File: config.mk
export PLATFORM = ihp-sg13g2
export DESIGN_NAME = game_countdown_timer
export DESIGN_NICKNAME = d
export VERILOG_FILES = /design/src/rtl/game_countdown_timer.sv
export SDC_FILE = /design/constraint.sdc
export NUM_CORES = 1
export LEC_CHECK = 0
export BUFFER_PORTS_ARGS = -buffer_cell sg13g2_buf_2
export CORE_MARGIN = 24
export CORE_UTILIZATION = 33
export DETAILED_ROUTE_END_ITERATION = 10
export GPL_TIMING_DRIVEN = 0
export PLACE_DENSITY = 0.51
export SLEW_MARGIN = 20
export SYNTH_ARGS = -nofsm -noshare
export SYNTH_HDL_FRONTEND = slang
export SYNTH_SLANG_ARGS = --single-unit
File: constraint.sdc
create_clock -name clk -period 2.6 [get_ports clk]
set_clock_uncertainty 0.1 [all_clocks]
set_input_delay 0 -clock clk [delete_from_list [all_inputs] [get_ports clk]]
set_output_delay 0 -clock clk [all_outputs]
set_load 0.05 [all_outputs]
File: src/rtl/game_countdown_timer.sv
// Game countdown timer: counts a loaded time limit down in whole game seconds.
// A prescaler divides clk into one-second decrements; pause/resume/abort are
// driven by the game-control FSM, remaining/time_up feed score and display.
//
// Ports:
//   clk         system clock
//   rst_n       synchronous active-low reset
//   load        pulse: remaining <= load_value, back to IDLE, partial second dropped
//   load_value  seconds to count down from
//   start       pulse: IDLE -> RUN (or straight to DONE when remaining is 0)
//   pause       level: hold the countdown while high (RUN/PAUSE only)
//   abort       pulse: RUN/PAUSE/DONE -> IDLE, remaining kept
//   remaining   seconds left
//   sec_tick    one-cycle pulse on each decrement
//   time_up     one-cycle pulse when the countdown reaches 0
//   done        high in DONE
//   running     high in RUN or PAUSE
//   warning     high in RUN/PAUSE while 0 < remaining <= WARN_SECS
module game_countdown_timer #(
    parameter int unsigned TICKS_PER_SEC = 100000000,
    parameter int unsigned TIME_W        = 5,
    parameter int unsigned WARN_SECS     = 5
) (
    input  logic              clk,
    input  logic              rst_n,
    input  logic              load,
    input  logic [TIME_W-1:0] load_value,
    input  logic              start,
    input  logic              pause,
    input  logic              abort,
    output logic [TIME_W-1:0] remaining,
    output logic              sec_tick,
    output logic              time_up,
    output logic              done,
    output logic              running,
    output logic              warning
);

    localparam int unsigned CNT_W = (TICKS_PER_SEC > 1) ? $clog2(TICKS_PER_SEC) : 1;
    localparam logic [CNT_W-1:0] CNT_LAST = CNT_W'(TICKS_PER_SEC - 1);

    typedef enum logic [1:0] {
        ST_IDLE  = 2'd0,
        ST_RUN   = 2'd1,
        ST_PAUSE = 2'd2,
        ST_DONE  = 2'd3
    } state_e;

    state_e            state_q, state_d;
    logic [CNT_W-1:0]  cnt_q, cnt_d;
    logic [TIME_W-1:0] rem_q, rem_d;
    logic              sec_tick_q, sec_tick_d;
    logic              time_up_q, time_up_d;
    logic              done_q, done_d;
    logic              running_q, running_d;
    logic              warning_q, warning_d;
    logic              last_c;

    // Prescaler sits on the final cycle of the current game second
    assign last_c = (cnt_q == CNT_LAST);

    // Next-state, prescaler, countdown and output decode
    always_comb begin
        state_d    = state_q;
        cnt_d      = cnt_q;
        rem_d      = rem_q;
        sec_tick_d = 1'b0;
        time_up_d  = 1'b0;
        done_d     = 1'b0;
        running_d  = 1'b0;
        warning_d  = 1'b0;

        if (load) begin
            state_d = ST_IDLE;
            cnt_d   = '0;
            rem_d   = load_value;
        end else if (abort) begin
            if (state_q != ST_IDLE) begin
                state_d = ST_IDLE;
                cnt_d   = '0;
            end
        end else begin
            unique case (state_q)
                ST_IDLE: begin
                    if (start) begin
                        if (rem_q != '0) begin
                            state_d = ST_RUN;
                            cnt_d   = '0;
                        end else begin
                            state_d   = ST_DONE;
                            time_up_d = 1'b1;
                        end
                    end
                end
                ST_RUN, ST_PAUSE: begin
                    // A second already on its last cycle in RUN completes even if pause rises
                    if (!pause || (state_q == ST_RUN && last_c)) begin
                        if (last_c) begin
                            cnt_d = '0;
                            if (rem_q != '0) begin
                                rem_d      = rem_q - TIME_W'(1);
                                sec_tick_d = 1'b1;
                            end
                            if (rem_q <= TIME_W'(1)) begin
                                state_d   = ST_DONE;
                                time_up_d = 1'b1;
                            end else begin
                                state_d = pause ? ST_PAUSE : ST_RUN;
                            end
                        end else begin
                            cnt_d   = cnt_q + CNT_W'(1);
                            state_d = ST_RUN;
                        end
                    end else begin
                        state_d = ST_PAUSE;
                    end
                end
                ST_DONE: begin
                    rem_d = '0;
                end
                default: begin
                    state_d = ST_IDLE;
                end
            endcase
        end

        // Level outputs follow the state being entered so they line up with remaining
        done_d    = (state_d == ST_DONE);
        running_d = (state_d == ST_RUN) || (state_d == ST_PAUSE);
        warning_d = running_d && (rem_d != '0) && (32'(rem_d) <= 32'(WARN_SECS));
    end

    // State and output registers
    always_ff @(posedge clk) begin
        if (!rst_n) begin
            state_q    <= ST_IDLE;
            cnt_q      <= '0;
            rem_q      <= '0;
            sec_tick_q <= 1'b0;
            time_up_q  <= 1'b0;
            done_q     <= 1'b0;
            running_q  <= 1'b0;
            warning_q  <= 1'b0;
        end else begin
            state_q    <= state_d;
            cnt_q      <= cnt_d;
            rem_q      <= rem_d;
            sec_tick_q <= sec_tick_d;
            time_up_q  <= time_up_d;
            done_q     <= done_d;
            running_q  <= running_d;
            warning_q  <= warning_d;
        end
    end

    assign remaining = rem_q;
    assign sec_tick  = sec_tick_q;
    assign time_up   = time_up_q;
    assign done      = done_q;
    assign running   = running_q;
    assign warning   = warning_q;

endmodule

==> results_dict.tcl, run 1 <==
set metrics [dict create \
    status "finished clean" \
    start_kind "flop" \
    synthCells 258 \
    path_buf_inv 1 \
    ys.flop_type "dfrbpq_1" \
    avgSynthCellArea_um2 15.8 \
    vias 1927 \
    place_area_um2 4570 \
    critPathKind "reg2reg" \
    numPortBuffers 19 \
    hpwlAfterDp_um 5650 \
    vdd_drop_max_mv 4.08 \
    drive_gt1_frac 0.0973 \
    synth_comb_area_leader "simple AND/OR/NAND/NOR gates" \
    antenna_found_initial 0 \
    postRouteAntennaNets 0 \
    tightest_slew_ns 0.517 \
    p_sw_w 0.000200 \
    ys_types 31 \
    die_y_um 159 \
    grtUsageTotal 0.0430 \
    drt_iter0_drc 97 \
    fin_tns_setup_ns 0 \
    muxShareOfSynthArea 0.00445 \
    avgRoutedWirePerCell_um 21.7 \
    dp.cells 322 \
    via_per_inst 5.68 \
    setup_viol_count_final 0 \
    cts.sinks 39 \
    fin_ws_ns 0.487 \
    seq_area_frac_synth 0.469 \
    slew_violations 0 \
    p_sw_frac 0.170 \
    taps 0 \
    drt_first_pass_iters 4 \
    rows 28 \
    finalNetCount 351 \
    stdcell_area_um2 4820 \
    synth_compound_area_frac 0.0708 \
    leakage_nw 442 \
    clkTransAtPathRegs_ns 0.04 \
    whs_ns 0.0163 \
    p_clk_frac 0.225 \
    coreArea_um2 11700 \
    cts_htree_levels 3 \
    yosys_register_bits 39 \
    grt_setup_unrepaired "no" \
    die-width_um 159 \
    power_report.internal_total_w 0.000979 \
    totalWireLength_um 7350 \
    clock_latency_ns 0.23 \
    worstPathArrival_ns 2.13 \
    min_period_over_period 0.813 \
    fin_crit_ns 2.11 \
    drv_fanout 0 \
    worstPathMaxFanout 5 \
    die_area_um2 25300 \
    p_seq_frac 0.699 \
    worstSetupEndpointType "flop" \
    cts_root_buf "buf_4" \
    finalNonFillerCells 339 \
    tritoncts "done" \
    grt_max_degree 9 \
    power_density_nw_per_um2 245 \
    grt_pass1_wl_um 12500 \
    maxCapViolations 0 \
    numCtsBuffers 9 \
    synthXorXnorAreaFrac 0.0927 \
    synthSimpleGateAreaFrac 0.326 \
    drc_errors 0 \
    hold_viol_final 0 \
    cp_cell_sequence "nand4_1, or2_1, nor4_1, and2_1, a221oi_1, nor2b_1, dlygate4sd3_1" \
    io_pins 21 \
    grt_overflow 0 \
    critical_path.top_delay_family "simple AND/OR/NAND/NOR gates" \
    fmax_mhz 473 \
    slowest_delay_ns 0.47 \
    comb_power_share 0.076 \
    yosys_warnings 1 \
    crit_slowest_cell "nor4_1" \
    slew-limit-headroom 0.794 \
    post-place-ws_ns 0.512 \
    required_ns 2.62 \
    synth_area_um2 4070 \
    gp_congestion 0.491 \
    start_util 0.347 \
    hold_path.class "in2reg" \
    n_antenna_cell 0 \
    grt_pass1_vias 2030 \
    area_growth_syn_to_layout_pct 18.4 \
    cts_buffer_depth 2 \
]
-- cells in the final DEF, fill, tap and decap left out --
| cell type | instances |
|---|---|
| xor2_1 | 12 |
| nor2_2 | 1 |
| nand4_1 | 14 |
| nor2_1 | 43 |
| o21ai_1 | 7 |
| nand2b_1 | 4 |
| buf_4 | 9 |
| a21o_1 | 3 |
| nor4_1 | 11 |
| or2_1 | 4 |
| buf_2 | 20 |
| and4_1 | 4 |
| or4_1 | 1 |
| and2_1 | 6 |
| buf_1 | 14 |
| mux2_1 | 1 |
| xnor2_1 | 14 |
| nand3_1 | 11 |
| inv_1 | 12 |
| nand3b_1 | 1 |
| or3_1 | 2 |
| dlygate4sd3_1 | 7 |
| nor3_1 | 11 |
| a221oi_1 | 5 |
| nor2b_1 | 10 |
| a21oi_1 | 11 |
| and3_1 | 7 |
| tiehi | 39 |
| nor4_2 | 1 |
| nand2_1 | 13 |
| dfrbpq_1 | 39 |
| a21oi_2 | 1 |
| buf_8 | 1 |
-- worst register-to-register path: stages, from the launching register on --
cell and delay [ns]:
dfrbpq_1 0.22, nand4_1 0.26, or2_1 0.22, nor4_1 0.47, and2_1 0.20, a221oi_1 0.09, nor2b_1 0.06, dlygate4sd3_1 0.37
-- state kept, by name, summed over array words and instances, names as in the netlist --
signal and count:
running 1, cnt_q 27, state_q 2, done 1, sec_tick 1, remaining 5, time_up 1, warning 1
-- power groups by stage --
stage	combinational, W	sequential (W)	clock, W
floorplan	0.0000467	0.000841	0
global placement	0.0000806	0.000834	0
detailed placement	0.0000831	0.000834	0
CTS	0.0000898	0.000824	0.000275
global route	0.000100	0.000824	0.000307
finish	0.0000898	0.000824	0.000265
-- final cells by class --
type	instances	area [um^2]
fill	762	6910
multi-input combinational	198	2010
sequential	39	1910
timing repair buffer	33	337
tie	39	283
clock buffer	9	131
buffer	9	83.5
inverter	11	59.9
clock inverter	1	5.44
-- cell families (layout without fill, tap and decap cells) --
| family | Yosys count | in the layout |
|---|---|---|
| muxes | 1 | 1 |
| DFF | 39 | 39 |
| other | 1 | 39 |
| xor gates and xnor gates | 26 | 26 |
| and+or+nand+nor | 144 | 144 |
| buffers and inverters | 20 | 63 |
| AOI/OAI and AO/OA | 27 | 27 |
-- timing repair --
action	4_1_cts	5_1_grt
setup buffers	0	0
hold buffers	7	0
hold endpoints to repair	8	0
resized for setup	0	0
-- stage by stage --
| step | utilization | total power [W] |
|---|---|---|
| after detailed placement | 0.390 | 0.000917 |
| after global placement | 0.385 | 0.000915 |
| final | 0.411 | 0.00118 |
| after floorplan | - | 0.000888 |
| after global routing | 0.411 | 0.00123 |
| after CTS | 0.411 | 0.00119 |
-- per-layer routing --
metal   up-vias  GRT usage  routed length (um)
Metal5        -          0                  15
Metal4        3          0                  78
Metal3       24     0.0696                3430
Metal2      847      0.106                3820
Metal1     1053          -                   -
-- cell usage after synthesis (all sizes together) (10+ instances only) --
cell | number | area, um^2
nor2 | 44 | 323
dfrbpq | 39 | 1910
nand4 | 14 | 152
xnor2 | 14 | 203
nand2 | 13 | 94.3
a21oi | 12 | 114
nor4 | 12 | 142
xor2 | 12 | 174
inv | 11 | 59.9
nand3 | 11 | 99.8
nor3 | 11 | 99.8
nor2b | 10 | 90.7
-- worst paths after layout --
path                            cells after the start  slack, ns  startpoint      endpoint
worst max-delay path                                7       0.49    cnt_q[4]  remaining[0]
worst max register to register                      7       0.49    cnt_q[4]  remaining[0]
worst min-delay path                                7       0.02       start       time_up
worst min register to register                      2       0.21    cnt_q[8]      cnt_q[8]
Power figures use the tool's default switching activity.
==> run 2, diff against run 1 <==
Settings changed: PLACE_DENSITY 0.51 to 0.53.
Clock period 2.6 ns to 1.8 ns, I/O delays scaled along.
==> run 2 against run 1 <==
Cell count increased by 5.9%. Critical endpoint is now cnt_q[26]. Largest cell class unchanged. Routed wire length increased by 4.0%. Non-clock buffer count increased by 20. Total power increased by 47%.
==> results_dict.tcl, run 2 (synthesized netlist as in run 1, its figures left out) <==
set metrics [dict create \
    io_pins 21 \
    numCtsBuffers 9 \
    drt_first_pass_iters 4 \
    coreArea_um2 11700 \
    finalNetCount 371 \
    layout_common_cells "nor2_1, tiehi, dfrbpq_1" \
    wl_metal3_um 3520 \
    die_y_um 159 \
    hold_viol_final 0 \
    die_area_um2 25300 \
    dp.cells 322 \
    required_ns 1.82 \
    finalNonFillerCells 359 \
    hold_path.class "in2reg" \
    fmax_mhz 583 \
    start_util 0.347 \
    cts_htree_levels 3 \
    crit_slowest_cell "dfrbpq_1" \
    drive_gt1_frac 0.173 \
    clock_latency_ns 0.24 \
    largest_reg_flops 27 \
    hpwlAfterDp_um 5560 \
    tightest_slew_ns 0.244 \
    vias 2041 \
    tritoncts "done" \
    crit_top_cell "and4_1" \
    grt_pass1_wl_um 12300 \
    worstPathArrival_ns 1.74 \
    reg_top3 "cnt_q (27), remaining (5), state_q (2)" \
    fin_tns_setup_ns 0 \
    antenna_found_initial 0 \
    die-width_um 159 \
    cts_root_buf "buf_4" \
    drt_iter0_drc 69 \
    drv_fanout 0 \
    cp_cell_sequence "and4_1, and4_1, nand4_1, a21oi_2, buf_1, a21o_1, buf_8, buf_4, nor2_1" \
    regMostFlops "cnt_q" \
    worstSetupEndpointType "flop" \
    slowest_delay_ns 0.21 \
    grtUsageTotal 0.0426 \
    vdd_drop_max_mv 3.93 \
    min_period_over_period 0.953 \
    wl_metal4_um 166 \
    power_density_nw_per_um2 337 \
    critPathKind "reg2reg" \
    grt_overflow 0 \
    gp_congestion 0.503 \
    avgRoutedWirePerCell_um 21.3 \
    critical_path.top_delay_family "simple AND/OR/NAND/NOR gates" \
    cts_buffer_depth 2 \
    postRouteAntennaNets 0 \
    worstPathMaxFanout 8 \
    final_common_cell "nor2_1" \
    slew-limit-headroom 0.903 \
    start_kind "flop" \
    rows 28 \
    taps 0 \
    drc_errors 0 \
    fill_cells 738 \
    numPortBuffers 19 \
    via_per_inst 5.69 \
    totalWireLength_um 7640 \
    clkTransAtPathRegs_ns 0.04 \
    slew_violations 0 \
    area_growth_syn_to_layout_pct 26.2 \
    setup_viol_count_final 0 \
    maxCapViolations 0 \
    cts.sinks 39 \
    grt_pass1_vias 2058 \
    status "finished clean" \
    fin_crit_ns 1.72 \
    path_buf_inv 3 \
    grt_max_degree 9 \
    leakage_nw 429 \
    drt-metal2-wl_um 3950 \
    n_antenna_cell 0 \
]
==> run 2: cell types whose count changed in the layout (fill, tap and decap cells not counted), sizes merged <==
cell / previous run / this run
buf: 44 / 64
==> run 2: final cells by class <==
type,instances,area [um^2],area share
multi-input cells,198,2080,0.405
plain buffers,8,107,0.0208
clock buffers,9,131,0.0254
inverters,11,59.9,0.0116
clock inverters,1,5.44,0.00106
tie cells,39,283,0.0550
flip-flops and latches,39,1920,0.374
repair buffers,54,553,0.108
==> run 2: what timing repair did <==
item                                    CTS  global route
hold buffers                              7             0
hold endpoints to repair                  7             0
pin swaps                                 4            12
setup buffers                             6            16
endpoints found under the setup margin   24            26
gates resized for setup                   8            23
==> run 2: worst paths after layout <==
check                           cells past startpoint  startpoint        end  slack, ns
worst min register to register                      2    cnt_q[8]   cnt_q[8]       0.21
worst max register to register                      9   cnt_q[22]  cnt_q[26]       0.08
worst max-delay path                                9   cnt_q[22]  cnt_q[26]       0.08
worst min-delay path                                7       start    time_up       0.02
==> run 2: per-layer routing <==
metal   GRT usage  share of wire  vias up
Metal3     0.0707           0.46       33
Metal2      0.103           0.52      914
Metal4          0          0.022        0
Metal1          -              -     1094
Metal5          0              0        -
==> run 2: where the power goes <==
part | total [W] | switching [W] | internal [W]
clock | 0.000388 | 0.000203 | 0.000185
combinational | 0.000153 | 0.0000884 | 0.0000644
sequential | 0.00119 | 0.00000795 | 0.00118
total | 0.00173 | 0.000299 | 0.00143
==> run 2: worst min-delay path, cell delays in order <==
cell and delay, ns:
buf_2 0.07, inv_1 0.05, nor3_1 0.04, a21oi_1 0.04
nor2_1 0.04, a21oi_1 0.04, nor3_1 0.04
==> run 2: per-stage QoR <==
stage	cell area (um^2)	utilization	power [W]	hold WS [ns]	setup slack, ns
global placement	4520	0.385	0.00132	0.0981	-0.141
global route	5140	0.438	0.00180	0.0171	-0.0354
CTS	4930	0.420	0.00173	0.00142	0.00691
floorplan	4350	-	0.00128	-0.0135	0.139
finish	5140	0.438	0.00173	0.0166	0.0839
detailed placement	4570	0.390	0.00132	0.0957	-0.317
==> run 3, diff against run 2 <==
Settings changed: ABC_AREA from default to 1, CAP_MARGIN from default to 25, CELL_PAD_IN_SITES_DETAIL_PLACEMENT from default to 1, CELL_PAD_IN_SITES_GLOBAL_PLACEMENT from default to 2, PLACE_DENSITY 0.53 to 0.77.
==> run 3 against run 2 <==
Routed wire length rose by 16%. Fmax rose by 5.2%. Sequential power barely moved. Clock-buffer cell count did not move. Total power rose by 0.11%. Setup slack improved by 0.085 ns. Synthesized area rose by 3.9%. Clock power rose by 2%. Global-route usage rose by 0.64 points. Combinational power barely moved. Die area rose by 2.7%. Cell count rose by 21%. Highest routed layer unchanged.
==> results_dict.tcl, run 3 <==
set metrics [dict create \
    wl_metal4_um 112 \
    fmax_mhz 613 \
    ys_types 26 \
    post-place-ws_ns -0.299 \
    antenna_found_initial 0 \
    drt_first_pass_iters 4 \
    slew_violations 0 \
    rows 29 \
    totalWireLength_um 8880 \
    drt-metal2-wl_um 4780 \
    numCtsBuffers 9 \
    path_buf_inv 1 \
    critPathKind "reg2reg" \
    fin_crit_ns 1.63 \
    drv_fanout 0 \
    multi_input_area_um2 2110 \
    worstPathArrival_ns 1.64 \
    seq_area_frac_synth 0.451 \
    whs_ns 0.198 \
    grt_setup_unrepaired "yes" \
    wl_metal3_um 3980 \
    coreArea_um2 12400 \
    tritoncts "done" \
    finalNetCount 448 \
    cp_cell_sequence "nand2_1, nor2_2, nand2_2, nor2_2, nand3_1, buf_4, o21ai_1, nand2_1, nand2_1, nand2_1, nand2_1, nand3_1, nor2_2, nand2_1, nor2_1" \
    drive_gt1_frac 0.179 \
    vdd_drop_max_mv 2.69 \
    avgSynthCellArea_um2 12.8 \
    cts_htree_levels 3 \
    synthTopCellsByArea "dfrbpq_1, nand2_1, nor2_1, nor3_1, inv_1" \
    crit_start "cnt_q[3]" \
    post-synth-top-area-cell "dfrbpq_1" \
    required_ns 1.81 \
    io_pins 21 \
    min_period_over_period 0.906 \
    grt_max_degree 9 \
    ys.flop_type "dfrbpq_1" \
    min_from "cnt_q[13]" \
    drt_iter0_drc 115 \
    top_layer_used "Metal4" \
    hold_path.class "reg2reg" \
    postRouteAntennaNets 0 \
    r2r-start "cnt_q[3]" \
    yosys_warnings 1 \
    hold_viol_final 0 \
    maxCapViolations 0 \
    die-width_um 161 \
    layout_common_cells "nand2_1, nor2_1, inv_1" \
    final_core_util 0.432 \
    setup_viol_count_final 0 \
    crit_slowest_cell "dfrbpq_2" \
    hpwlAfterDp_um 6720 \
    grt_pass1_vias 2444 \
    clock_latency_ns 0.23 \
    yosys_register_bits 39 \
    vias 2281 \
    start_kind "flop" \
    reg_top3 "cnt_q (27), remaining (5), state_q (2)" \
    tightest_slew_ns 0.204 \
    synth_top_area_share 0.451 \
    cts_root_buf "buf_4" \
    grt_pass1_wl_um 14600 \
    gp_congestion 0.483 \
    cts.sinks 39 \
    critical_path.top_delay_family "simple AND/OR/NAND/NOR gates" \
    worstSetupEndpointType "flop" \
    slowest_delay_ns 0.20 \
    synth_area_um2 4230 \
    grtUsageTotal 0.0491 \
    leakage_nw 410 \
    slew-limit-headroom 0.919 \
    cts_buffer_depth 2 \
    synthTopCellsByCount "nand2_1, nor2_1, inv_1, dfrbpq_1, nor3_1" \
    worstPathMaxFanout 4 \
    final_common_cell "nand2_1" \
    power_density_nw_per_um2 325 \
    seq_area_um2 1920 \
    regMostFlops "cnt_q" \
    via_per_inst 5.23 \
    clkTransAtPathRegs_ns 0.04 \
    numPortBuffers 20 \
    fill_cells 946 \
    synthCells 331 \
    n_antenna_cell 0 \
    die_area_um2 26000 \
    crit_top_cell "nand2_1" \
    die_y_um 161 \
    taps 0 \
    largest_reg_flops 27 \
    fin_ws_ns 0.169 \
    area_growth_syn_to_layout_pct 26.1 \
    drc_errors 0 \
    fin_tns_setup_ns 0 \
    avgRoutedWirePerCell_um 20.4 \
    synth_most_common_cell "nand2_1" \
    grt_overflow 0 \
    start_util 0.342 \
    status "finished clean" \
    total_power_w 0.00173 \
]
[run 3: per-stage QoR]
step | std cells | cell area (um^2)
detailed placement | 392 | 4710
CTS | 422 | 5130
finish | 436 | 5340
floorplan | 369 | 4510
global placement | 389 | 4690
global route | 436 | 5340
[run 3: final cells by class]
cell class | instances | share of cell area
timing repair buffer | 57 | 0.108
inverter | 50 | 0.0537
clock buffer | 9 | 0.0245
multi-input combinational | 238 | 0.395
buffer | 3 | 0.00442
tie | 39 | 0.0530
sequential | 39 | 0.360
clock inverter | 1 | 0.00102
[run 3: worst paths after layout]
path / end / slack (ns) / cells after the start
max reg2reg: warning / 0.17 / 15
min reg2reg: cnt_q[13] / 0.20 / 1
max: warning / 0.17 / 15
min: cnt_q[13] / 0.20 / 1
[run 3: metal layers]
layer	track usage	vias up
Metal1	-	1260
Metal2	0.122	1003
Metal3	0.0790	18
Metal4	0	0
Metal5	0	-
[run 3: where the power goes]
part | switching, W | total [W] | internal (W)
Combinational | 0.0000962 | 0.000150 | 0.0000538
Clock | 0.000211 | 0.000396 | 0.000185
Sequential | 0.00000605 | 0.00119 | 0.00118
Total | 0.000313 | 0.00173 | 0.00142
[run 3: kinds of logic after synthesis]
family / count (synthesis) / share of synthesized area
buffers and inverters: 53 / 0.0703
AO/OA/AOI/OAI: 29 / 0.0656
XOR/XNOR: 2 / 0.00686
flip-flops: 39 / 0.451
AND/OR/NAND/NOR: 207 / 0.404
other: 1 / 0.00171
[run 3: repair_timing]
action	4_1_cts	5_1_grt
setup buffers	9	14
hold buffers	11	0
pin swaps	3	9
hold endpoints to repair	19	0
resized for setup	6	31
setup endpoints to repair	26	27
